The PDK used here is IHP SG13G2 with a modified .lib file: the timing, capacitance and power values were changed, while the .lef, .gds and wire RC files are unchanged. All results below are for the modified .lib, and differ from what the original PDK gives.

File: config.mk
export PLATFORM = ihp-sg13g2
export DESIGN_NAME = axi_rdata_router
export DESIGN_NICKNAME = d
export VERILOG_FILES = /design/src/rtl/axi_rdata_router.sv
export SDC_FILE = /design/constraint.sdc
export NUM_CORES = 1
export LEC_CHECK = 0
export ABC_CLOCK_PERIOD_IN_PS = 1390
export BUFFER_PORTS_ARGS = -buffer_cell sg13g2_buf_4
export CAP_MARGIN = 15
export CORE_ASPECT_RATIO = 1.4
export CORE_MARGIN = 25
export CORE_UTILIZATION = 30
export DETAILED_ROUTE_END_ITERATION = 10
export GPL_ROUTABILITY_DRIVEN = 0
export HOLD_SLACK_MARGIN = 0.15
export LIB_FILES = /design/modified/sg13g2_stdcell_typ_1p20V_25C.lib
export REMOVE_ABC_BUFFERS = 1
export SYNTH_ARGS = -nofsm -noshare
export SYNTH_HDL_FRONTEND = slang
export SYNTH_SLANG_ARGS = --single-unit
File: constraint.sdc
create_clock -name clk -period 1.39 [get_ports clk]
set_input_delay 0.0695 -clock clk [delete_from_list [all_inputs] [get_ports clk]]
set_output_delay 0.0695 -clock clk [all_outputs]
set_load 0.005 [all_outputs]
File: src/rtl/axi_rdata_router.sv
// rtl/axi_rdata_router.sv - routes slave R bursts to master ports 0..2 and issues the per-port ID clear request
module axi_rdata_router #(
    parameter int DW       = 32,
    parameter int IDW      = 8,
    parameter int PORT_LSB = 6
) (
    input  logic             clk,
    input  logic             rst,
    input  logic [IDW-1:0]   s_rid,
    input  logic [DW-1:0]    s_rdata,
    input  logic [1:0]       s_rresp,
    input  logic             s_rlast,
    input  logic             s_rvalid,
    output logic             s_rready,
    input  logic [4*IDW-1:0] sid_tbl,
    output logic [IDW-1:0]   m0_rid,
    output logic [DW-1:0]    m0_rdata,
    output logic [1:0]       m0_rresp,
    output logic             m0_rlast,
    output logic             m0_rvalid,
    input  logic             m0_rready,
    output logic [IDW-1:0]   m1_rid,
    output logic [DW-1:0]    m1_rdata,
    output logic [1:0]       m1_rresp,
    output logic             m1_rlast,
    output logic             m1_rvalid,
    input  logic             m1_rready,
    output logic [IDW-1:0]   m2_rid,
    output logic [DW-1:0]    m2_rdata,
    output logic [1:0]       m2_rresp,
    output logic             m2_rlast,
    output logic             m2_rvalid,
    input  logic             m2_rready,
    output logic             last_0,
    output logic [IDW-1:0]   sid_0,
    output logic             sid_0_vld,
    input  logic             sid_0_clr_rdy,
    output logic             last_1,
    output logic [IDW-1:0]   sid_1,
    output logic             sid_1_vld,
    input  logic             sid_1_clr_rdy,
    output logic             last_2,
    output logic [IDW-1:0]   sid_2,
    output logic             sid_2_vld,
    input  logic             sid_2_clr_rdy,
    output logic             drop_err
);
    localparam logic [1:0] ST_IDLE  = 2'd0;
    localparam logic [1:0] ST_BURST = 2'd1;
    localparam logic [1:0] ST_DROP  = 2'd2;
    localparam logic [1:0] ST_CLEAR = 2'd3;

    logic [1:0]     r_state;
    logic [1:0]     r_port;
    logic [IDW-1:0] r_id;
    logic [IDW-1:0] r_rid;
    logic [DW-1:0]  r_rdata;
    logic [1:0]     r_rresp;
    logic           r_rlast;
    logic           r_rvalid;
    logic           r_clr;
    logic           r_drop_err;

    logic [1:0]     w_sport;
    logic           w_match;
    logic           w_hit;
    logic           w_out_rdy;
    logic           w_clr_rdy;
    logic           w_s_rready;
    logic           w_acc;
    logic           w_load;
    logic           w_drain;

    assign w_sport = s_rid[PORT_LSB +: 2];

    always_comb begin
        w_match = 1'b0;
        for (int k = 0; k < 4; k++) begin
            if (sid_tbl[k*IDW +: IDW] == s_rid) w_match = 1'b1;
        end
    end

    assign w_hit = (s_rid != '0) && (w_sport != 2'd3) && w_match;

    always_comb begin
        w_out_rdy = 1'b0;
        w_clr_rdy = 1'b0;
        case (r_port)
            2'd0:    begin w_out_rdy = m0_rready; w_clr_rdy = sid_0_clr_rdy; end
            2'd1:    begin w_out_rdy = m1_rready; w_clr_rdy = sid_1_clr_rdy; end
            2'd2:    begin w_out_rdy = m2_rready; w_clr_rdy = sid_2_clr_rdy; end
            default: begin w_out_rdy = 1'b0;      w_clr_rdy = 1'b0;          end
        endcase
    end

    always_comb begin
        w_s_rready = 1'b0;
        case (r_state)
            ST_IDLE:  w_s_rready = !r_rvalid;
            ST_BURST: w_s_rready = !r_rvalid || w_out_rdy;
            ST_DROP:  w_s_rready = 1'b1;
            default:  w_s_rready = 1'b0;
        endcase
    end

    // Held low while reset is asserted so the slave never sees ready during reset.
    assign s_rready = w_s_rready && !rst;
    assign w_acc    = s_rvalid && s_rready;
    assign w_drain  = r_rvalid && w_out_rdy;
    assign w_load   = w_acc && (((r_state == ST_IDLE) && w_hit) || (r_state == ST_BURST));

    always_ff @(posedge clk or posedge rst) begin
        if (rst) begin
            r_state    <= ST_IDLE;
            r_port     <= 2'd0;
            r_id       <= '0;
            r_rid      <= '0;
            r_rdata    <= '0;
            r_rresp    <= 2'd0;
            r_rlast    <= 1'b0;
            r_rvalid   <= 1'b0;
            r_clr      <= 1'b0;
            r_drop_err <= 1'b0;
        end else begin
            if (w_load) begin
                r_rvalid <= 1'b1;
                r_rdata  <= s_rdata;
                r_rresp  <= s_rresp;
                r_rlast  <= s_rlast;
                r_rid    <= (r_state == ST_IDLE) ? s_rid : r_id;
            end else if (w_drain) begin
                r_rvalid <= 1'b0;
            end

            case (r_state)
                ST_IDLE: begin
                    if (w_acc) begin
                        if (w_hit) begin
                            r_port  <= w_sport;
                            r_id    <= s_rid;
                            r_state <= s_rlast ? ST_CLEAR : ST_BURST;
                        end else begin
                            r_drop_err <= 1'b1;
                            if (!s_rlast) r_state <= ST_DROP;
                        end
                    end
                end
                ST_BURST: begin
                    if (w_acc && s_rlast) r_state <= ST_CLEAR;
                end
                ST_DROP: begin
                    if (w_acc && s_rlast) r_state <= ST_IDLE;
                end
                default: begin
                    // In CLEAR the output register can only hold the final beat.
                    if (!r_clr && w_drain) begin
                        r_clr <= 1'b1;
                    end else if (r_clr && w_clr_rdy) begin
                        r_clr   <= 1'b0;
                        r_state <= ST_IDLE;
                    end
                end
            endcase
        end
    end

    assign m0_rvalid = r_rvalid && (r_port == 2'd0);
    assign m1_rvalid = r_rvalid && (r_port == 2'd1);
    assign m2_rvalid = r_rvalid && (r_port == 2'd2);

    assign m0_rid   = r_rid;
    assign m0_rdata = r_rdata;
    assign m0_rresp = r_rresp;
    assign m0_rlast = r_rlast;
    assign m1_rid   = r_rid;
    assign m1_rdata = r_rdata;
    assign m1_rresp = r_rresp;
    assign m1_rlast = r_rlast;
    assign m2_rid   = r_rid;
    assign m2_rdata = r_rdata;
    assign m2_rresp = r_rresp;
    assign m2_rlast = r_rlast;

    assign last_0    = r_clr && (r_port == 2'd0);
    assign last_1    = r_clr && (r_port == 2'd1);
    assign last_2    = r_clr && (r_port == 2'd2);
    assign sid_0_vld = last_0;
    assign sid_1_vld = last_1;
    assign sid_2_vld = last_2;
    assign sid_0     = last_0 ? r_id : '0;
    assign sid_1     = last_1 ? r_id : '0;
    assign sid_2     = last_2 ? r_id : '0;

    assign drop_err = r_drop_err;
endmodule

File: ihp-sg13g2_excerpts/config.mk
# From ihp-sg13g2/config.mk (excerpt)
# The design's config.mk overrides what is set with ?=.
export DONT_USE_CELLS += \
sg13g2_lgcp_1 \
sg13g2_sighold \
sg13g2_slgcp_1 \
sg13g2_dfrbp_2
export IO_PLACER_V ?= Metal2
export IO_PLACER_H ?= Metal3
export CORE_MARGIN ?= 17.5
export PLACE_DENSITY ?= 0.65
export MIN_ROUTING_LAYER    ?= Metal2
export MAX_ROUTING_LAYER    ?= Metal5
File: ihp-sg13g2_excerpts/tech.lef
# From ihp-sg13g2/lef/sg13g2_tech.lef (excerpt)
LAYER Metal2
  TYPE ROUTING ;
  DIRECTION VERTICAL ;
  PITCH 0.48 ;
  WIDTH 0.20 ;
END Metal2
LAYER Metal3
  TYPE ROUTING ;
  DIRECTION HORIZONTAL ;
  PITCH 0.42 ;
  WIDTH 0.20 ;
END Metal3
LAYER Metal4
  TYPE ROUTING ;
  DIRECTION VERTICAL ;
  PITCH 0.48 ;
  WIDTH 0.20 ;
END Metal4
LAYER Metal5
  TYPE ROUTING ;
  DIRECTION HORIZONTAL ;
  PITCH 0.42 ;
  WIDTH 0.20 ;
END Metal5
# From ihp-sg13g2/lef/sg13g2_stdcell.lef (excerpt)
SITE CoreSite
  CLASS CORE ;
  SIZE 0.48 BY 3.78 ;
END CoreSite
File: ihp-sg13g2_excerpts/setRC.tcl
# From ihp-sg13g2/setRC.tcl (excerpt)
# kohm/um and pF/um, for estimates until the routed wires are extracted.
set_layer_rc -layer Metal2 -resistance 2.53519E-03 -capacitance 1.69121E-04
set_layer_rc -layer Metal3 -resistance 1.54329E-03 -capacitance 1.82832E-04
set_layer_rc -layer Metal4 -resistance 6.31424E-04 -capacitance 1.66454E-04
set_layer_rc -layer Metal5 -resistance 6.84051E-04 -capacitance 8.57431E-05
set_wire_rc -signal -resistance 2.07259E-03 -capacitance 1.73072E-04
set_wire_rc -clock -resistance 2.48603E-03 -capacitance 1.44812E-04
File: ihp-sg13g2_excerpts/modified/cells.lib
/* modified .lib (not the original values) */
/* Excerpt of the modified library that the flow read. Cells: for some kinds of gate, the type with
   the most instances after synthesis of the first run. Some cells of the worst setup path after
   layout of the first run are included. Delay tables are given for some arcs of that path, cut to
   the rows and columns near its slews and loads. Of an arc's conditions, only those that set its
   delay on the path are kept. The other tables are samples, cut to their first index points.
   Everything else is left out. */
/* /design/modified/sg13g2_stdcell_typ_1p20V_25C.lib (modified) */
library (sg13g2_stdcell_typ_1p20V_25C) {
  delay_model : table_lookup;
  capacitive_load_unit (1,pf);
  leakage_power_unit : "1pW";
  time_unit : "1ns";
  voltage_unit : "1V";
  input_threshold_pct_fall : 50;
  input_threshold_pct_rise : 50;
  nom_voltage : 1.2;
  output_threshold_pct_fall : 50;
  output_threshold_pct_rise : 50;
  slew_lower_threshold_pct_fall : 20;
  slew_lower_threshold_pct_rise : 20;
  slew_upper_threshold_pct_fall : 80;
  slew_upper_threshold_pct_rise : 80;
  power_lut_template (POWER_7x7ds1) {
    variable_1 : input_transition_time;
    variable_2 : total_output_net_capacitance;
  }
  lu_table_template (TIMING_DELAY_7x7ds1) {
    variable_1 : input_net_transition;
    variable_2 : total_output_net_capacitance;
  }
  power_lut_template (passive_POWER_7x1ds1) {
    variable_1 : input_transition_time;
  }
  cell (sg13g2_a21oi_1) {
    area : 9.072;
    cell_leakage_power : 80.1339;
    pin (Y) {
      direction : "output";
      function : "!((A1*A2)+B1)";
      max_capacitance : 0.3;
    }
    pin (A1) {
      direction : "input";
      capacitance : 0.00337559;
      rise_capacitance : 0.00334423;
      fall_capacitance : 0.00340695;
    }
    pin (A2) {
      direction : "input";
      capacitance : 0.00341543;
      rise_capacitance : 0.00346732;
      fall_capacitance : 0.00336354;
    }
    pin (B1) {
      direction : "input";
      capacitance : 0.00322368;
      rise_capacitance : 0.00330266;
      fall_capacitance : 0.00314472;
    }
  }
  cell (sg13g2_a22oi_1) {
    area : 10.8486;
    pin (Y) {
      direction : "output";
      function : "!((A1*A2)+(B1*B2))";
      max_capacitance : 0.3;
      timing () {
        related_pin : "A2";
        timing_sense : negative_unate;
        timing_type : combinational;
        when : "(A1 * B1)";
        cell_fall (TIMING_DELAY_7x7ds1) {
          index_1 ("0.0966, 0.174");
          index_2 ("0.001, 0.0234");
          values ( \
            "0.0424284, 0.0975694", \
            "0.053519, 0.115206" \
          );
        }
      }
    }
    pin (A1) {
      direction : "input";
      capacitance : 0.00347604;
      rise_capacitance : 0.00345024;
      fall_capacitance : 0.00350185;
    }
    pin (A2) {
      direction : "input";
      capacitance : 0.00346717;
      rise_capacitance : 0.00352471;
      fall_capacitance : 0.00340965;
    }
    pin (B1) {
      direction : "input";
      capacitance : 0.00340241;
      rise_capacitance : 0.00355606;
      fall_capacitance : 0.00324878;
    }
    pin (B2) {
      direction : "input";
      capacitance : 0.00337724;
      rise_capacitance : 0.00344824;
      fall_capacitance : 0.00330624;
    }
  }
  cell (sg13g2_and2_1) {
    area : 9.072;
    cell_leakage_power : 140.362;
    pin (X) {
      direction : "output";
      function : "(A*B)";
      max_capacitance : 0.3;
      timing () {
        related_pin : "A";
        timing_sense : positive_unate;
        timing_type : combinational;
        cell_rise (TIMING_DELAY_7x7ds1) {
          index_1 ("0.0186, 0.0966, 0.174");
          index_2 ("0.001, 0.0234, 0.039");
          values ( \
            "0.0358006, 0.0729443, 0.0965439", \
            "0.0531831, 0.0908523, 0.114411", \
            "0.0645899, 0.102705, 0.126386" \
          );
        }
      }
    }
    pin (A) {
      direction : "input";
      capacitance : 0.00340703;
      rise_capacitance : 0.00340946;
      fall_capacitance : 0.00340459;
    }
    pin (B) {
      direction : "input";
      capacitance : 0.0033984;
      rise_capacitance : 0.00346993;
      fall_capacitance : 0.00332687;
    }
  }
  cell (sg13g2_buf_1) {
    area : 7.2576;
    cell_leakage_power : 82.7377;
    pin (X) {
      direction : "output";
      function : "A";
      max_capacitance : 0.3;
      internal_power () {
        related_pin : "A";
        rise_power (POWER_7x7ds1) {
          index_1 ("0.0186, 0.0966");
          index_2 ("0.001, 0.0234, 0.039");
          values ( \
            "0.0054287, 0.0058182, 0.0058082", \
            "0.0051709, 0.00549015, 0.00556311" \
          );
        }
      }
    }
    pin (A) {
      direction : "input";
      capacitance : 0.0028066;
      rise_capacitance : 0.00284299;
      fall_capacitance : 0.00277022;
    }
  }
  cell (sg13g2_buf_4) {
    area : 14.5152;
    pin (X) {
      direction : "output";
      function : "A";
      max_capacitance : 1.2;
      timing () {
        related_pin : "A";
        timing_sense : positive_unate;
        timing_type : combinational;
        cell_fall (TIMING_DELAY_7x7ds1) {
          index_1 ("0.0186, 0.0966, 0.174, 0.3294");
          index_2 ("0.001, 0.0936");
          values ( \
            "0.063069, 0.127912", \
            "0.100844, 0.166706", \
            "0.12577, 0.193739", \
            "0.16124, 0.234102" \
          );
        }
      }
    }
    pin (A) {
      direction : "input";
      capacitance : 0.00459067;
      rise_capacitance : 0.00478541;
      fall_capacitance : 0.00439594;
    }
  }
  cell (sg13g2_dfrbpq_1) {
    area : 48.9888;
    cell_leakage_power : 367.572;
    pin (Q) {
      direction : "output";
      function : "IQ";
      max_capacitance : 0.3;
      timing () {
        related_pin : "CLK";
        timing_sense : non_unate;
        timing_type : rising_edge;
        cell_rise (TIMING_DELAY_7x7ds1) {
          index_1 ("0.0186, 0.0966");
          index_2 ("0.001, 0.0234, 0.039");
          values ( \
            "0.151623, 0.214909, 0.256926", \
            "0.188067, 0.251911, 0.29404" \
          );
        }
      }
    }
    pin (CLK) {
      direction : "input";
      capacitance : 0.00379446;
      rise_capacitance : 0.00406801;
      fall_capacitance : 0.00347532;
      internal_power () {
        rise_power (passive_POWER_7x1ds1) {
          index_1 ("0.0186, 0.0966");
          values ( \
            "0.0117096, 0.0113001" \
          );
        }
      }
    }
    pin (D) {
      direction : "input";
      capacitance : 0.00194488;
      rise_capacitance : 0.00193106;
      fall_capacitance : 0.00195872;
    }
    pin (RESET_B) {
      direction : "input";
      capacitance : 0.00696872;
      rise_capacitance : 0.00698233;
      fall_capacitance : 0.00695738;
    }
    ff (IQ,IQN) {
      clear : "RESET_B'";
      clocked_on : "CLK";
      next_state : "D";
    }
  }
  cell (sg13g2_inv_1) {
    area : 5.4432;
    cell_leakage_power : 91.9847;
    pin (Y) {
      direction : "output";
      function : "!(A)";
      max_capacitance : 0.3;
      timing () {
        related_pin : "A";
        timing_sense : negative_unate;
        timing_type : combinational;
        cell_rise (TIMING_DELAY_7x7ds1) {
          index_1 ("0.0186, 0.0966, 0.174");
          index_2 ("0.001, 0.0234, 0.039");
          values ( \
            "0.0108993, 0.0449954, 0.0679126", \
            "0.0211117, 0.0675109, 0.0913413", \
            "0.0262134, 0.0853459, 0.111956" \
          );
        }
      }
    }
    pin (A) {
      direction : "input";
      capacitance : 0.00335492;
      rise_capacitance : 0.00341546;
      fall_capacitance : 0.00329438;
    }
  }
  cell (sg13g2_mux2_1) {
    area : 18.144;
    cell_leakage_power : 165.047;
    pin (X) {
      direction : "output";
      function : "(!S*A0)+(S*A1)";
      max_capacitance : 0.3;
      timing () {
        related_pin : "A0";
        timing_sense : positive_unate;
        timing_type : combinational;
        cell_rise (TIMING_DELAY_7x7ds1) {
          index_1 ("0.0186, 0.0966, 0.174");
          index_2 ("0.001, 0.0234");
          values ( \
            "0.0567666, 0.107509", \
            "0.0822841, 0.133266", \
            "0.0996486, 0.151272" \
          );
        }
      }
    }
    pin (A0) {
      direction : "input";
      capacitance : 0.00308641;
      rise_capacitance : 0.00313354;
      fall_capacitance : 0.00303927;
    }
    pin (A1) {
      direction : "input";
      capacitance : 0.00320192;
      rise_capacitance : 0.00324886;
      fall_capacitance : 0.00315498;
    }
    pin (S) {
      direction : "input";
      capacitance : 0.00560584;
      rise_capacitance : 0.00565721;
      fall_capacitance : 0.00555447;
    }
  }
  cell (sg13g2_nand3_1) {
    area : 9.072;
    cell_leakage_power : 77.5945;
    pin (Y) {
      direction : "output";
      function : "!(A*B*C)";
      max_capacitance : 0.3;
      timing () {
        related_pin : "C";
        timing_sense : negative_unate;
        timing_type : combinational;
        cell_rise (TIMING_DELAY_7x7ds1) {
          index_1 ("0.0186, 0.0966, 0.174");
          index_2 ("0.001, 0.0234");
          values ( \
            "0.0219706, 0.0671259", \
            "0.0432275, 0.0977144", \
            "0.0554958, 0.122639" \
          );
        }
      }
      internal_power () {
        related_pin : "C";
        rise_power (POWER_7x7ds1) {
          index_1 ("0.0186, 0.0966");
          index_2 ("0.001, 0.0234, 0.039");
          values ( \
            "0.00183941, 0.00184873, 0.00181775", \
            "0.00167336, 0.00176529, 0.00176075" \
          );
        }
      }
    }
    pin (A) {
      direction : "input";
      capacitance : 0.00282217;
      rise_capacitance : 0.00285743;
      fall_capacitance : 0.00278692;
    }
    pin (B) {
      direction : "input";
      capacitance : 0.0029493;
      rise_capacitance : 0.00305261;
      fall_capacitance : 0.00284599;
    }
    pin (C) {
      direction : "input";
      capacitance : 0.00291959;
      rise_capacitance : 0.00303825;
      fall_capacitance : 0.00280093;
    }
  }
  cell (sg13g2_nor3_1) {
    area : 9.072;
    cell_leakage_power : 68.4606;
    pin (Y) {
      direction : "output";
      function : "!(A+B+C)";
      max_capacitance : 0.3;
    }
    pin (A) {
      direction : "input";
      capacitance : 0.00273999;
      rise_capacitance : 0.00270282;
      fall_capacitance : 0.00277716;
    }
    pin (B) {
      direction : "input";
      capacitance : 0.00275026;
      rise_capacitance : 0.00274151;
      fall_capacitance : 0.00275901;
    }
    pin (C) {
      direction : "input";
      capacitance : 0.00263787;
      rise_capacitance : 0.00270832;
      fall_capacitance : 0.00256742;
    }
  }
  cell (sg13g2_nor4_1) {
    area : 10.8864;
    pin (Y) {
      direction : "output";
      function : "!(A+B+C+D)";
      max_capacitance : 0.3;
      timing () {
        related_pin : "A";
        timing_sense : negative_unate;
        timing_type : combinational;
        cell_rise (TIMING_DELAY_7x7ds1) {
          index_1 ("0.0186, 0.0966");
          index_2 ("0.001, 0.0234");
          values ( \
            "0.0799503, 0.263995", \
            "0.0974011, 0.281984" \
          );
        }
      }
    }
    pin (A) {
      direction : "input";
      capacitance : 0.00271794;
      rise_capacitance : 0.00268668;
      fall_capacitance : 0.00274919;
    }
    pin (B) {
      direction : "input";
      capacitance : 0.00273273;
      rise_capacitance : 0.00272442;
      fall_capacitance : 0.00274103;
    }
    pin (C) {
      direction : "input";
      capacitance : 0.00270482;
      rise_capacitance : 0.00271741;
      fall_capacitance : 0.00269222;
    }
    pin (D) {
      direction : "input";
      capacitance : 0.00257766;
      rise_capacitance : 0.00266126;
      fall_capacitance : 0.00249406;
    }
  }
  cell (sg13g2_o21ai_1) {
    area : 9.072;
    cell_leakage_power : 188.694;
    pin (Y) {
      direction : "output";
      function : "!((A1+A2)*B1)";
      max_capacitance : 0.3;
      timing () {
        related_pin : "A1";
        timing_sense : negative_unate;
        timing_type : combinational;
        cell_rise (TIMING_DELAY_7x7ds1) {
          index_1 ("0.0186, 0.0966, 0.174");
          index_2 ("0.001, 0.0234");
          values ( \
            "0.0541416, 0.181138", \
            "0.0772321, 0.207386", \
            "0.092246, 0.22985" \
          );
        }
      }
    }
    pin (A1) {
      direction : "input";
      capacitance : 0.00445045;
      rise_capacitance : 0.00457272;
      fall_capacitance : 0.00432817;
    }
    pin (A2) {
      direction : "input";
      capacitance : 0.00440959;
      rise_capacitance : 0.00465635;
      fall_capacitance : 0.00416283;
    }
    pin (B1) {
      direction : "input";
      capacitance : 0.00423671;
      rise_capacitance : 0.0043555;
      fall_capacitance : 0.00411792;
    }
  }
  cell (sg13g2_or2_1) {
    area : 9.072;
    cell_leakage_power : 134.427;
    pin (X) {
      direction : "output";
      function : "(A+B)";
      max_capacitance : 0.3;
      timing () {
        related_pin : "A";
        timing_sense : positive_unate;
        timing_type : combinational;
        cell_rise (TIMING_DELAY_7x7ds1) {
          index_1 ("0.0186, 0.0966, 0.174");
          index_2 ("0.001, 0.0234");
          values ( \
            "0.0315654, 0.068511", \
            "0.052377, 0.0896157", \
            "0.0657983, 0.103524" \
          );
        }
      }
    }
    pin (A) {
      direction : "input";
      capacitance : 0.00293781;
      rise_capacitance : 0.00292657;
      fall_capacitance : 0.00294905;
    }
    pin (B) {
      direction : "input";
      capacitance : 0.00273357;
      rise_capacitance : 0.00279526;
      fall_capacitance : 0.00267187;
    }
  }
  cell (sg13g2_tielo) {
    area : 7.2576;
    cell_leakage_power : 82.7226;
    pin (L_LO) {
      direction : "output";
      function : "0";
    }
  }
  cell (sg13g2_xor2_1) {
    area : 14.5152;
    cell_leakage_power : 149.702;
    pin (X) {
      direction : "output";
      function : "(A^B)";
      max_capacitance : 0.3;
      timing () {
        related_pin : "A";
        timing_sense : positive_unate;
        timing_type : combinational;
        when : "!B";
        cell_fall (TIMING_DELAY_7x7ds1) {
          index_1 ("0.0186, 0.0966, 0.174");
          index_2 ("0.001, 0.0234, 0.039");
          values ( \
            "0.063113, 0.107417, 0.132915", \
            "0.083939, 0.128973, 0.154598", \
            "0.0979366, 0.144218, 0.170019" \
          );
        }
      }
    }
    pin (A) {
      direction : "input";
      capacitance : 0.00700923;
      rise_capacitance : 0.00709265;
      fall_capacitance : 0.00692579;
    }
    pin (B) {
      direction : "input";
      capacitance : 0.00626544;
      rise_capacitance : 0.00636446;
      fall_capacitance : 0.00616643;
    }
  }
}
# results with the modified .lib
Cells and area after synthesis of the first run, for the excerpt's cell types
Cells by type
  buf_1: count 111, total area 805.6 um2
  nand3_1: count 72, total area 653.2 um2
  dfrbpq_1: count 56, total area 2743.4 um2
  xor2_1: count 32, total area 464.5 um2
  and2_1: count 30, total area 272.2 um2
  nor3_1: count 23, total area 208.7 um2
  inv_1: count 14, total area 76.2 um2
  buf_4: count 11, total area 159.7 um2
  mux2_1: count 10, total area 181.4 um2
  nor4_1: count 10, total area 108.9 um2
  a21oi_1: count 10, total area 90.7 um2
  o21ai_1: count 9, total area 81.6 um2
  a22oi_1: count 7, total area 75.9 um2
  or2_1: count 2, total area 18.1 um2
  tielo: count 1, total area 7.3 um2
  types not in the excerpt (14): count 166, total area 2043.0 um2
  total: count 564, total area 7990.4 um2

Worst setup path after layout of the first run, arc by arc
With extracted wires. A load is pins plus wire; the timer also models wire resistance, so a delay can differ from the table's value at that load.
Start of the path
  path kind: input to register
  input arrival: 0.0695 ns
Arcs
  dlygate4sd3_1: arc A to X, edge in and out fall to fall, wire delay to the input 0.0001 ns, slew at the input 0.0002 ns, load 0.0082 pF, cell delay 0.3775 ns, arrival at the output 0.4471 ns
  buf_4: arc A to X, edge in and out fall to fall, wire delay to the input 0.0001 ns, slew at the input 0.0520 ns, load 0.0602 pF, cell delay 0.1205 ns, arrival at the output 0.5677 ns
  xor2_1: arc A to X, edge in and out fall to fall, wire delay to the input 0.0008 ns, slew at the input 0.0608 ns, load 0.0055 pF, cell delay 0.0834 ns, arrival at the output 0.6519 ns
  nor4_1: arc A to Y, edge in and out fall to rise, wire delay to the input 0.0001 ns, slew at the input 0.0405 ns, load 0.0101 pF, cell delay 0.1596 ns, arrival at the output 0.8115 ns
  a22oi_1: arc A2 to Y, edge in and out rise to fall, wire delay to the input 0.0002 ns, slew at the input 0.1520 ns, load 0.0132 pF, cell delay 0.0830 ns, arrival at the output 0.8947 ns
  a21o_1: arc A2 to X, edge in and out fall to fall, wire delay to the input 0.0002 ns, slew at the input 0.0620 ns, load 0.0630 pF, cell delay 0.1464 ns, arrival at the output 1.0413 ns
  buf_4: arc A to X, edge in and out fall to fall, wire delay to the input 0.0012 ns, slew at the input 0.1094 ns, load 0.0403 pF, cell delay 0.1326 ns, arrival at the output 1.1751 ns
  buf_2: arc A to X, edge in and out fall to fall, wire delay to the input 0.0003 ns, slew at the input 0.0467 ns, load 0.0399 pF, cell delay 0.1278 ns, arrival at the output 1.3032 ns
  nand3_1: arc C to Y, edge in and out fall to rise, wire delay to the input 0.0004 ns, slew at the input 0.0742 ns, load 0.0043 pF, cell delay 0.0447 ns, arrival at the output 1.3483 ns
  nand4_1: arc A to Y, edge in and out rise to fall, wire delay to the input 0.0000 ns, slew at the input 0.0356 ns, load 0.0042 pF, cell delay 0.0619 ns, arrival at the output 1.4103 ns
End of the path
  data arrival time: 1.4103 ns
  required time: 1.4629 ns
  slack: 0.0526 ns

# results with the modified .lib
==> results of run 1 <==
-- path summary, 6_finish.rpt --
path,from,to
max in group asynchronous,rst,m0_rresp[1]
min reg2reg,drop_err,drop_err
min in group asynchronous,rst,r_state[1]
max,s_rid[6],m0_rdata[4]
min,m1_rready,r_rvalid
max reg2reg,r_port[0],m0_rid[4]
-- registers in the layout (all words and copies together) (netlist names), 2 cells and up --
| register | count |
|---|---|
| m0_rresp | 2 |
| m0_rdata | 32 |
| r_id | 6 |
| r_port | 2 |
| r_state | 2 |
| m0_rid | 8 |
-- worst max-delay path, stage by stage --
cell and delay, ps:
dlygate4sd3_1 380, buf_4 120, xor2_1 80, nor4_1 160, a22oi_1 80, a21o_1 150, buf_4 130, buf_2 130
nand3_1 40, nand4_1 60
-- stage by stage --
step	setup TNS [ps]	hold slack [ps]	utilization (%)	std cells	setup slack [ps]
final	0	200	44.7	792	52.6
after global routing	0	199	44.7	792	0.144
after CTS	0	186	44.6	792	19.3
after detailed placement	0	248	40.8	735	135
after global placement	0	240	40.8	735	198
after floorplan	-44960	159	-	417	-1250
-- per-layer routing --
metal	part of all wire, %	routed length (um)	vias up	global-route usage, %
Metal1	-	-	2394	-
Metal2	51	13300	2259	18.3
Metal3	47	12100	110	11.9
Metal4	2.0	522	4	0.117
Metal5	0.050	13	-	0
-- cells in the final DEF (no fill, tap or decap), drive strengths merged --
cell type / count
dlygate4sd3: 48
o21ai: 9
nor2: 5
a221oi: 9
and3: 2
nor4: 12
a21o: 4
nand4: 70
nand2: 39
mux2: 10
or3: 1
nand3b: 1
buf: 327
tielo: 4
inv: 14
xor2: 32
a22oi: 7
nor2b: 5
nor3: 23
a21oi: 10
nand3: 72
dfrbpq: 56
or2: 2
and2: 30
-- where the power goes --
part	internal, W	total [W]	switching, W
Sequential	0.00248	0.00271	0.000230
Combinational	0.00106	0.00210	0.00104
Clock	0.000454	0.000925	0.000469
-- Yosys cell counts --
cell	number
mux2_1	10
buf_2	5
inv_1	14
or3_2	1
or2_1	2
nor4_1	10
xor2_1	32
nor2b_1	3
buf_1	111
buf_16	2
nor3_1	23
nor2b_2	2
buf_8	21
o21ai_1	9
a21o_1	4
tielo	1
nand3_1	72
buf_4	11
dfrbpq_1	56
nand2_1	39
a21oi_1	10
a221oi_1	9
and3_1	2
a22oi_1	7
nor4_2	2
nand3b_1	1
nor2_1	5
nand4_1	70
and2_1	30
-- layout make-up --
cell class | instances | area [um2] | area share, %
Timing Repair Buffer | 366 | 4950 | 42.7
Multi-Input combinational cell | 343 | 3580 | 30.9
Sequential cell | 56 | 2740 | 23.7
Clock buffer | 9 | 212 | 1.83
Inverter | 14 | 76.2 | 0.658
Tie cell | 4 | 29.0 | 0.251
-- cell families (layout without fill, tap and decap cells) --
logic type,count (synthesis),count (layout),share of synthesized area (%)
muxes,10,10,2.27
DFF,56,56,34.3
other,1,4,0.0908
buffers and inverters,164,389,20.9
AOI/OAI and AO/OA,39,39,5.38
and+or+nand+nor,262,262,31.2
xor gates and xnor gates,32,32,5.81
-- repair_timing --
item / CTS / global route
hold buffers: 48 / 0
hold endpoints to repair: 52 / 0
resized for setup: 0 / 4
setup endpoints to repair: 0 / 23
==> results by group, run 1 <==
Clock network
  – Clk slew on worst S/H paths: 40 ps
  – Maximum clock insertion buffer count: 2
  – Clk root buf: buf_8
  – Post-CTS setup buffer count: 0
  – Sink Count: between 50 and 60
  – Inserted Clock Buffers: 9
  – Worst skew pair latency: 200 ps
  – CTS tree: done
  – # H-tree levels: 3

STA
  – Worst slew margin: 87.5%
  – Max Clock Freq: between 700 and 800 MHz
  – Final Max Tran Viols: 0
  – Final hold vios: 0
  – Worst-Margin Slew: 313 ps
  – Final min period: 1340 ps
  – Clock Skew: 3.22 ps
  – Max-fanout violation count: 0
  – RSZ-0062 raised after global routing: no
  – Final setup violation count: 0
  – Tcrit/Tclk final: 96.2%

Placed design
  – Post-DP HPWL: 21.3 mm
  – IO buf count: about 240
  – Placed cell area: 10600 um2

Detailed routing
  – Total Wirelength: 25.9 mm
  – Drt initial violations: roughly 180
  – DR vias/cell: 6.02
  – Vias: 4767
  – Residual DRC count: 0
  – ANT nets after route: 0
  – WL/cell: 32.7 um
  – DR pass1 iterations: 4

Synth
  – Yosys top cell by area: dfrbpq_1
  – Sequential cell area fraction in the yosys report: 34.3%
  – Mapped Avg Cell Area: 14.2 um2
  – Yosys top cell area share: 34.3%
  – Mapped Cells: 564
  – Synth Warn #: 1
  – Distinct cell type count after synthesis: 29
  – Synthesized cell area: 7990 um2
  – Top cells by area, synth: dfrbpq_1, buf_1, nand4_1, nand3_1, buf_8
  – #FFs+latches synth: 56

Floorplan
  – Io pins: 248
  – Die ar.: 45700 um2
  – Chip width: about 190 um
  – Core Region: 25900 um2
  – Starting density of the core: 30.8%
  – Die Ht: approximately 240 um
  – Tap Count: 0
  – Num rows: 50

Layout
  – Antenna Cells: 0
  – Final Cell Area: 11600 um2
  – Share of layout cells above drive strength 1: between 30% and 40%
  – Area grow syn2layout: 45.0%
  – NumNets Final: 878
  – # fillers: 1540

Power
  – Tot Pwr: 0.00573 W
  – Leakage power: 1310 nW
  – Power density cells: 494 nW/um2
  – Worst ir drop on vdd: between 0.006 and 0.007 V

Worst setup path
  – R2R cell count: 8
  – Worst EP arrival: 1410 ps
  – Worst Setup End Kind: register
  – Reg2reg setup slack: 180 ps
  – CP required: between 1000 and 1500 ps
  – CP max FO: 8
  – Startpoint types: input port
  – Setup CP Type: input port to register

Worst hold path
  – Hold path cells: 5
  – Hold/Removal Path Class: input port to register

Run status
  – Status: complete, no violations

Global route
  – First-pass GRT wire length: 38.1 mm
  – Pin count of the biggest net entering global routing: 9
  – Vias in the first global route: 4972
  – All-layer global routing usage: 7.39%
  – Total gr overflow: 0
  – Initial antenna violation count: 0

Job
  – Max-cap check violation count: 0
Power figures use the tool's default switching activity.
==> run 2, diff against run 1 <==
ABC_AREA = 1   (was default)
# results with the modified .lib
==> run 2 against run 1 <==
Design area decreased by 11%. Combinational power rose by 17%. Clock skew about the same. Synthesized cell count fell by 8.3%. Critical endpoint is now m0_rdata[30]. Sequential power is 19% higher. Setup slack improved by 25 ps. Total power is 15% higher. Via count down 22%. Global-route usage decreased by 0.24 points. Critical path depth rose by 7. Non-clock buffer count fell by 43.
==> results by group, run 2 <==
Global route
  – Pin count of the biggest net entering global routing: 9
  – Grt Metal3 use: 12.1%
  – All-layer global routing usage: 7.15%
  – Top Usage Layer GRT: Metal2
  – First-pass GRT wire length: just over 30 mm
  – Initial antenna violation count: 0
  – Vias in the first global route: around 3900
  – GR Util Metal2: 17.1%
  – Metal4 Use GR: 0%
  – Total gr overflow: 0

Layout
  – Area grow syn2layout: 61.9%
  – Commonest non-fill, non-tap cell in the layout: buf_4
  – Share of layout cells above drive strength 1: 35.9%
  – Commonest cells after routing, fill and taps aside: buf_4, nor2_1, inv_1
  – Antenna Cells: 0
  – Final core occ: 49.7%
  – NumNets Final: ~830
  – Post-Layout Cell Count: 746
  – Flip-flop count of the largest register after layout: 32
  – # fillers: 1177

Synth
  – Synth Flop Type: dfrbpq_1
  – Yosys top cell by area: dfrbpq_1
  – #FFs+latches synth: 56
  – Top-count cell post-synth: nor2_1
  – Synth Warn #: 1
  – Top cells by area, synth: dfrbpq_1, nor2_1, buf_1, a21oi_1, inv_1
  – Sequential cell area fraction in the yosys report: 43.0%
  – Mapped Avg Cell Area: 12.4 um2
  – Yosys top cell area share: a little over two fifths
  – Mapped Cells: 517
  – Synthesized cell area: 6390 um2
  – Distinct cell type count after synthesis: 27
  – Top cells by count, synth: nor2_1, buf_1, inv_1

Worst setup path
  – CP Buf/Inv Count: 5
  – Worst-path cell chain: dlygate4sd3_1, buf_4, buf_1, and2_1, nor2_1, nor2_1, nand2_1, nor2_1, nor2_1, nand2_1, nand2_2, a21oi_2, nand2_2, buf_1, buf_1, nor2_1, a21oi_1
  – Worst R2R Start: r_port[1]
  – Reg2reg end: r_state[0]
  – Max incr delay on CP: 370 ps
  – R2R cell count: 10
  – Setup CP Type: input port to register
  – CP max FO: 8
  – Startpoint types: input port
  – Slowest CP cell: dlygate4sd3_1
  – Worst path top cell family by delay: buffers and inverters
  – Reg2reg setup slack: 180 ps
  – CP required: 1470 ps
  – Cell repeated most along the worst path: nor2_1
  – CP Launch Point: s_rid[6]
  – Worst Setup End Kind: register
  – CP Depth: 17
  – CP endpoint: m0_rdata[30]
  – Worst EP arrival: 1390 ps

Clock network
  – CTS tree: done
  – Post-CTS setup buffer count: 0
  – Sink Count: 56
  – Worst skew pair latency: 190 ps
  – # H-tree levels: 3
  – Clk slew on worst S/H paths: around 30 ps
  – Inserted Clock Buffers: 9
  – Maximum clock insertion buffer count: 2
  – Clk root buf: buf_8

Detailed routing
  – WL/cell: ~28 um
  – ANT nets after route: 0
  – DR pass1 iterations: 4
  – DR vias/cell: ~5.0
  – Vias: around 3700
  – Drt initial violations: 145
  – Residual DRC count: 0
  – Total Wirelength: roughly 21 mm

Floorplan
  – Num rows: 45
  – Chip width: 173 um
  – Die Ht: 223 um
  – Starting density of the core: between 30 and 40%
  – Io pins: around 250
  – Die ar.: 38600 um2
  – Tap Count: 0
  – Core Region: 20800 um2

STA
  – Total negative slack: 0 ps
  – Tcrit/Tclk final: 94.4%
  – Final min period: between 1000 and 1500 ps
  – Hold slack: 251 ps
  – Worst-Margin Slew: about 280 ps
  – Worst slew margin: between 80% and 90%
  – Final setup violation count: 0
  – Max Clock Freq: 762 MHz
  – Final hold vios: 0
  – Max-fanout violation count: 0
  – Final Max Tran Viols: 0
  – RSZ-0062 raised after global routing: yes
  – Clock Skew: around 3 ps

Job
  – Max-cap check violation count: 0

Power
  – Worst ir drop on vdd: between 0.009 and 0.01 V
  – Leakage power: 965 nW
  – Power density cells: 636 nW/um2

Placed design
  – Placed cell count: 687
  – IO buf count: 243
  – Post-DP HPWL: 17.8 mm

Run status
  – Status: complete, no violations

Worst hold path
  – Hold/Removal Path Class: register to register
==> run 2: routing by layer <==
metal	routed length [um]	vias to the layer above
Metal1	-	1982
Metal2	10500	1704
Metal3	10200	29
Metal4	148	0
Metal5	0	-
==> run 2: per-stage QoR <==
step                      total power (W)  setup slack (ps)  area, um2
after floorplan                   0.00362               209       5550
after global placement            0.00557               160       9300
after detailed placement          0.00560               152       9300
after CTS                         0.00662              60.0      10300
after global routing              0.00691             -19.1      10300
final                             0.00658              78.0      10300
==> run 2: logic make-up after synthesis <==
group	share of synthesized area [%]
AOI/OAI and AO/OA	9.91
xor gates and xnor gates	3.18
buffers and inverters	19.7
DFF	43.0
other	0.114
and+or+nand+nor	24.1
==> run 2: how the worst min path moves through the flow <==
stage | startpoint | end | slack, ps | cells past startpoint
after global placement | s_rdata[2] | m0_rdata[2] | 210 | 3
after CTS | drop_err | drop_err | 250 | 1
after global routing | drop_err | drop_err | 260 | 1
final | drop_err | drop_err | 250 | 1
after floorplan | s_rid[2] | r_id[2] | 140 | 2
after detailed placement | s_rdata[11] | m0_rdata[11] | 220 | 3
==> run 2: layout make-up <==
| type | instances | area (um2) | area share (%) |
|---|---|---|---|
| Sequential cell | 56 | 2740 | 26.5 |
| Multi-Input combinational cell | 281 | 2380 | 23.0 |
| Tie cell | 4 | 29.0 | 0.281 |
| Clock buffer | 9 | 212 | 2.05 |
| Inverter | 73 | 399 | 3.86 |
| Timing Repair Buffer | 323 | 4580 | 44.3 |
==> run 2: where the power goes <==
group,total (W),switching [W],internal [W]
registers,0.00323,0.000394,0.00284
logic,0.00246,0.000977,0.00148
clock network,0.000893,0.000438,0.000454
total,0.00658,0.00181,0.00477
==> run 2: repair_timing <==
item                                    in CTS  in global routing
endpoints found under the setup margin       0                 24
hold endpoints to repair                    56                  0
hold buffers                                50                  0
gates resized for setup                      0                  3
==> run 3, diff against run 2 <==
CORE_UTILIZATION = 37   (was 30)
PLACE_DENSITY = 0.72   (was default)
# results with the modified .lib
==> run 3 against run 2 <==
Global-route usage rose by 1.7 points. Clock skew barely moved. Die area fell by 14%. Hold slack improved by 2.6 ps. Combinational power barely moved. Total power rose by 0.30%. Highest routed layer is now Metal5.
==> results by group, run 3 (synthesis results as in run 2) <==
Run status
  – Status: complete, no violations

Global route
  – All-layer global routing usage: under 10%
  – First-pass GRT wire length: ~32 mm
  – Pin count of the biggest net entering global routing: 9
  – Metal4 Use GR: 0.479%
  – GR Util Metal2: 23.1%
  – Top Usage Layer GRT: Metal2
  – Total gr overflow: 0
  – Vias in the first global route: ~3800
  – Initial antenna violation count: 0
  – Grt Metal3 use: 13.2%

Worst setup path
  – CP required: 1470 ps
  – CP max FO: 8
  – Cell repeated most along the worst path: nor2_1
  – Worst EP arrival: 1390 ps
  – Startpoint types: input port
  – Slowest CP cell: dlygate4sd3_1
  – Worst-path cell chain: dlygate4sd3_1, buf_4, buf_2, nor2_1, nor2_1, nor2_1, nand2_1, nor2_1, nor2_1, nand2_1, nand2_2, a21oi_2, nand2_2, buf_4, buf_2, nor2_1, a21oi_1
  – Setup CP Type: input port to register
  – Worst path top cell family by delay: buffers and inverters
  – Max incr delay on CP: 370 ps
  – Worst Setup End Kind: register
  – CP Buf/Inv Count: 5

Detailed routing
  – Drt initial violations: 142
  – ANT nets after route: 0
  – WL/cell: 29.1 um
  – DR vias/cell: 5.01
  – DR pass1 iterations: 4
  – Vias: 3769
  – Total Wirelength: 21.9 mm
  – Residual DRC count: 0

Power
  – Leakage power: 587 nW
  – Worst ir drop on vdd: 0.00778 V
  – Power density cells: 633 nW/um2
  – Tot Pwr: 0.00660 W

Floorplan
  – Io pins: approximately 250
  – Tap Count: 0
  – Chip width: between 150 and 200 um
  – Die Ht: 205 um
  – Starting density of the core: 38.3%
  – Num rows: 40
  – Die ar.: 33100 um2
  – Core Region: 16700 um2

Layout
  – Area grow syn2layout: 63.3%
  – Antenna Cells: 0
  – # fillers: 872
  – Commonest cells after routing, fill and taps aside: buf_4, nor2_1, inv_1
  – Final core occ: a little over three fifths
  – Register area: between 2000 and 3000 um2
  – Commonest non-fill, non-tap cell in the layout: buf_4
  – NumNets Final: 838
  – Post-Layout Cell Count: 752
  – Flip-flop count of the largest register after layout: 32
  – Multi-input gate area: 2380 um2
  – Share of layout cells above drive strength 1: 35.8%

Clock network
  – # H-tree levels: 3
  – CTS tree: done
  – Inserted Clock Buffers: 9
  – Maximum clock insertion buffer count: 2
  – Worst skew pair latency: ~200 ps
  – Clk root buf: buf_8
  – Clk slew on worst S/H paths: ~40 ps
  – Sink Count: 56

STA
  – Worst-Margin Slew: 323 ps
  – Final Max Tran Viols: 0
  – Clock Skew: 3.05 ps
  – Worst slew margin: 87.1%
  – Max-fanout violation count: 0
  – Final min period: roughly 1300 ps
  – RSZ-0062 raised after global routing: yes
  – Final setup violation count: 0
  – Total negative slack: 0 ps
  – Max Clock Freq: about 760 MHz
  – Final hold vios: 0
  – Tcrit/Tclk final: 94.1%

Placed design
  – IO buf count: 243
  – Placed cell count: 690
  – Post-DP HPWL: 18.4 mm

Worst hold path
  – Hold/Removal Path Class: register to register

Job
  – Max-cap check violation count: 0
==> run 3: changes by cell type in the layout (fill, tap and decap cells not counted) <==
cell / before / now
buf_4: 243 / 245
buf_2: 8 / 6
buf_1: 22 / 25
buf_8: 9 / 10
dlygate4sd3_1: 50 / 52
==> run 3: cell type report <==
class,instances,area share [%]
repair buffers,329,44.7
flip-flops and latches,56,26.3
multi-input cells,281,22.8
inverters,73,3.83
clock buffers,9,2.04
tie cells,4,0.278
==> run 3: path summary, 6_finish.rpt <==
kind                                    end  slack, ps  cells after the start  startpoint
max in group asynchronous       m0_rdata[8]        370                      5         rst
min in group asynchronous          m0_rlast        570                      3         rst
worst min register to register     drop_err        250                      1    drop_err
worst max register to register   r_state[0]        130                     10   r_port[0]
worst min-delay path               drop_err        250                      1    drop_err
worst max-delay path            m0_rdata[2]         80                     17    s_rid[6]
==> run 3: layer usage <==
layer / up-vias / routed length (um)
Metal5: - / 2
Metal4: 2 / 507
Metal3: 60 / 9410
Metal2: 1701 / 12000
Metal1: 2006 / -
==> run 3: power by group <==
part	total (W)	switching, W	internal, W
registers	0.00323	0.000390	0.00284
clock network	0.000907	0.000453	0.000454
logic	0.00246	0.000974	0.00149
total	0.00660	0.00182	0.00478
==> run 3: timing repair <==
item	in CTS	in global routing
gates resized for setup	0	2
setup buffers	0	1
hold buffers	52	0
setup endpoints to repair	0	27
hold endpoints to repair	56	0
==> run 3: per-stage QoR <==
| step | hold WS, ps | worst slack [ps] | cell area, um2 |
|---|---|---|---|
| 2_1_floorplan | 143 | 209 | 5550 |
| 3_3_place_gp | 214 | 245 | 9360 |
| 3_5_place_dp | 217 | 213 | 9360 |
| 4_1_cts | 255 | 33.8 | 10400 |
| 5_1_grt | 268 | -6.54 | 10400 |
| 6_report | 253 | 81.5 | 10400 |
==> run 3: worst register-to-register path, stage by stage, from the launching register on <==
cell           delay, ps
dfrbpq_1             250
buf_1                130
and3_1                70
a221oi_1              20
dlygate4sd3_1        390
nor3_1                90
nor2_1                40
a21oi_1               60
nand2_1               50
nand2_1               30
nand2_1               30
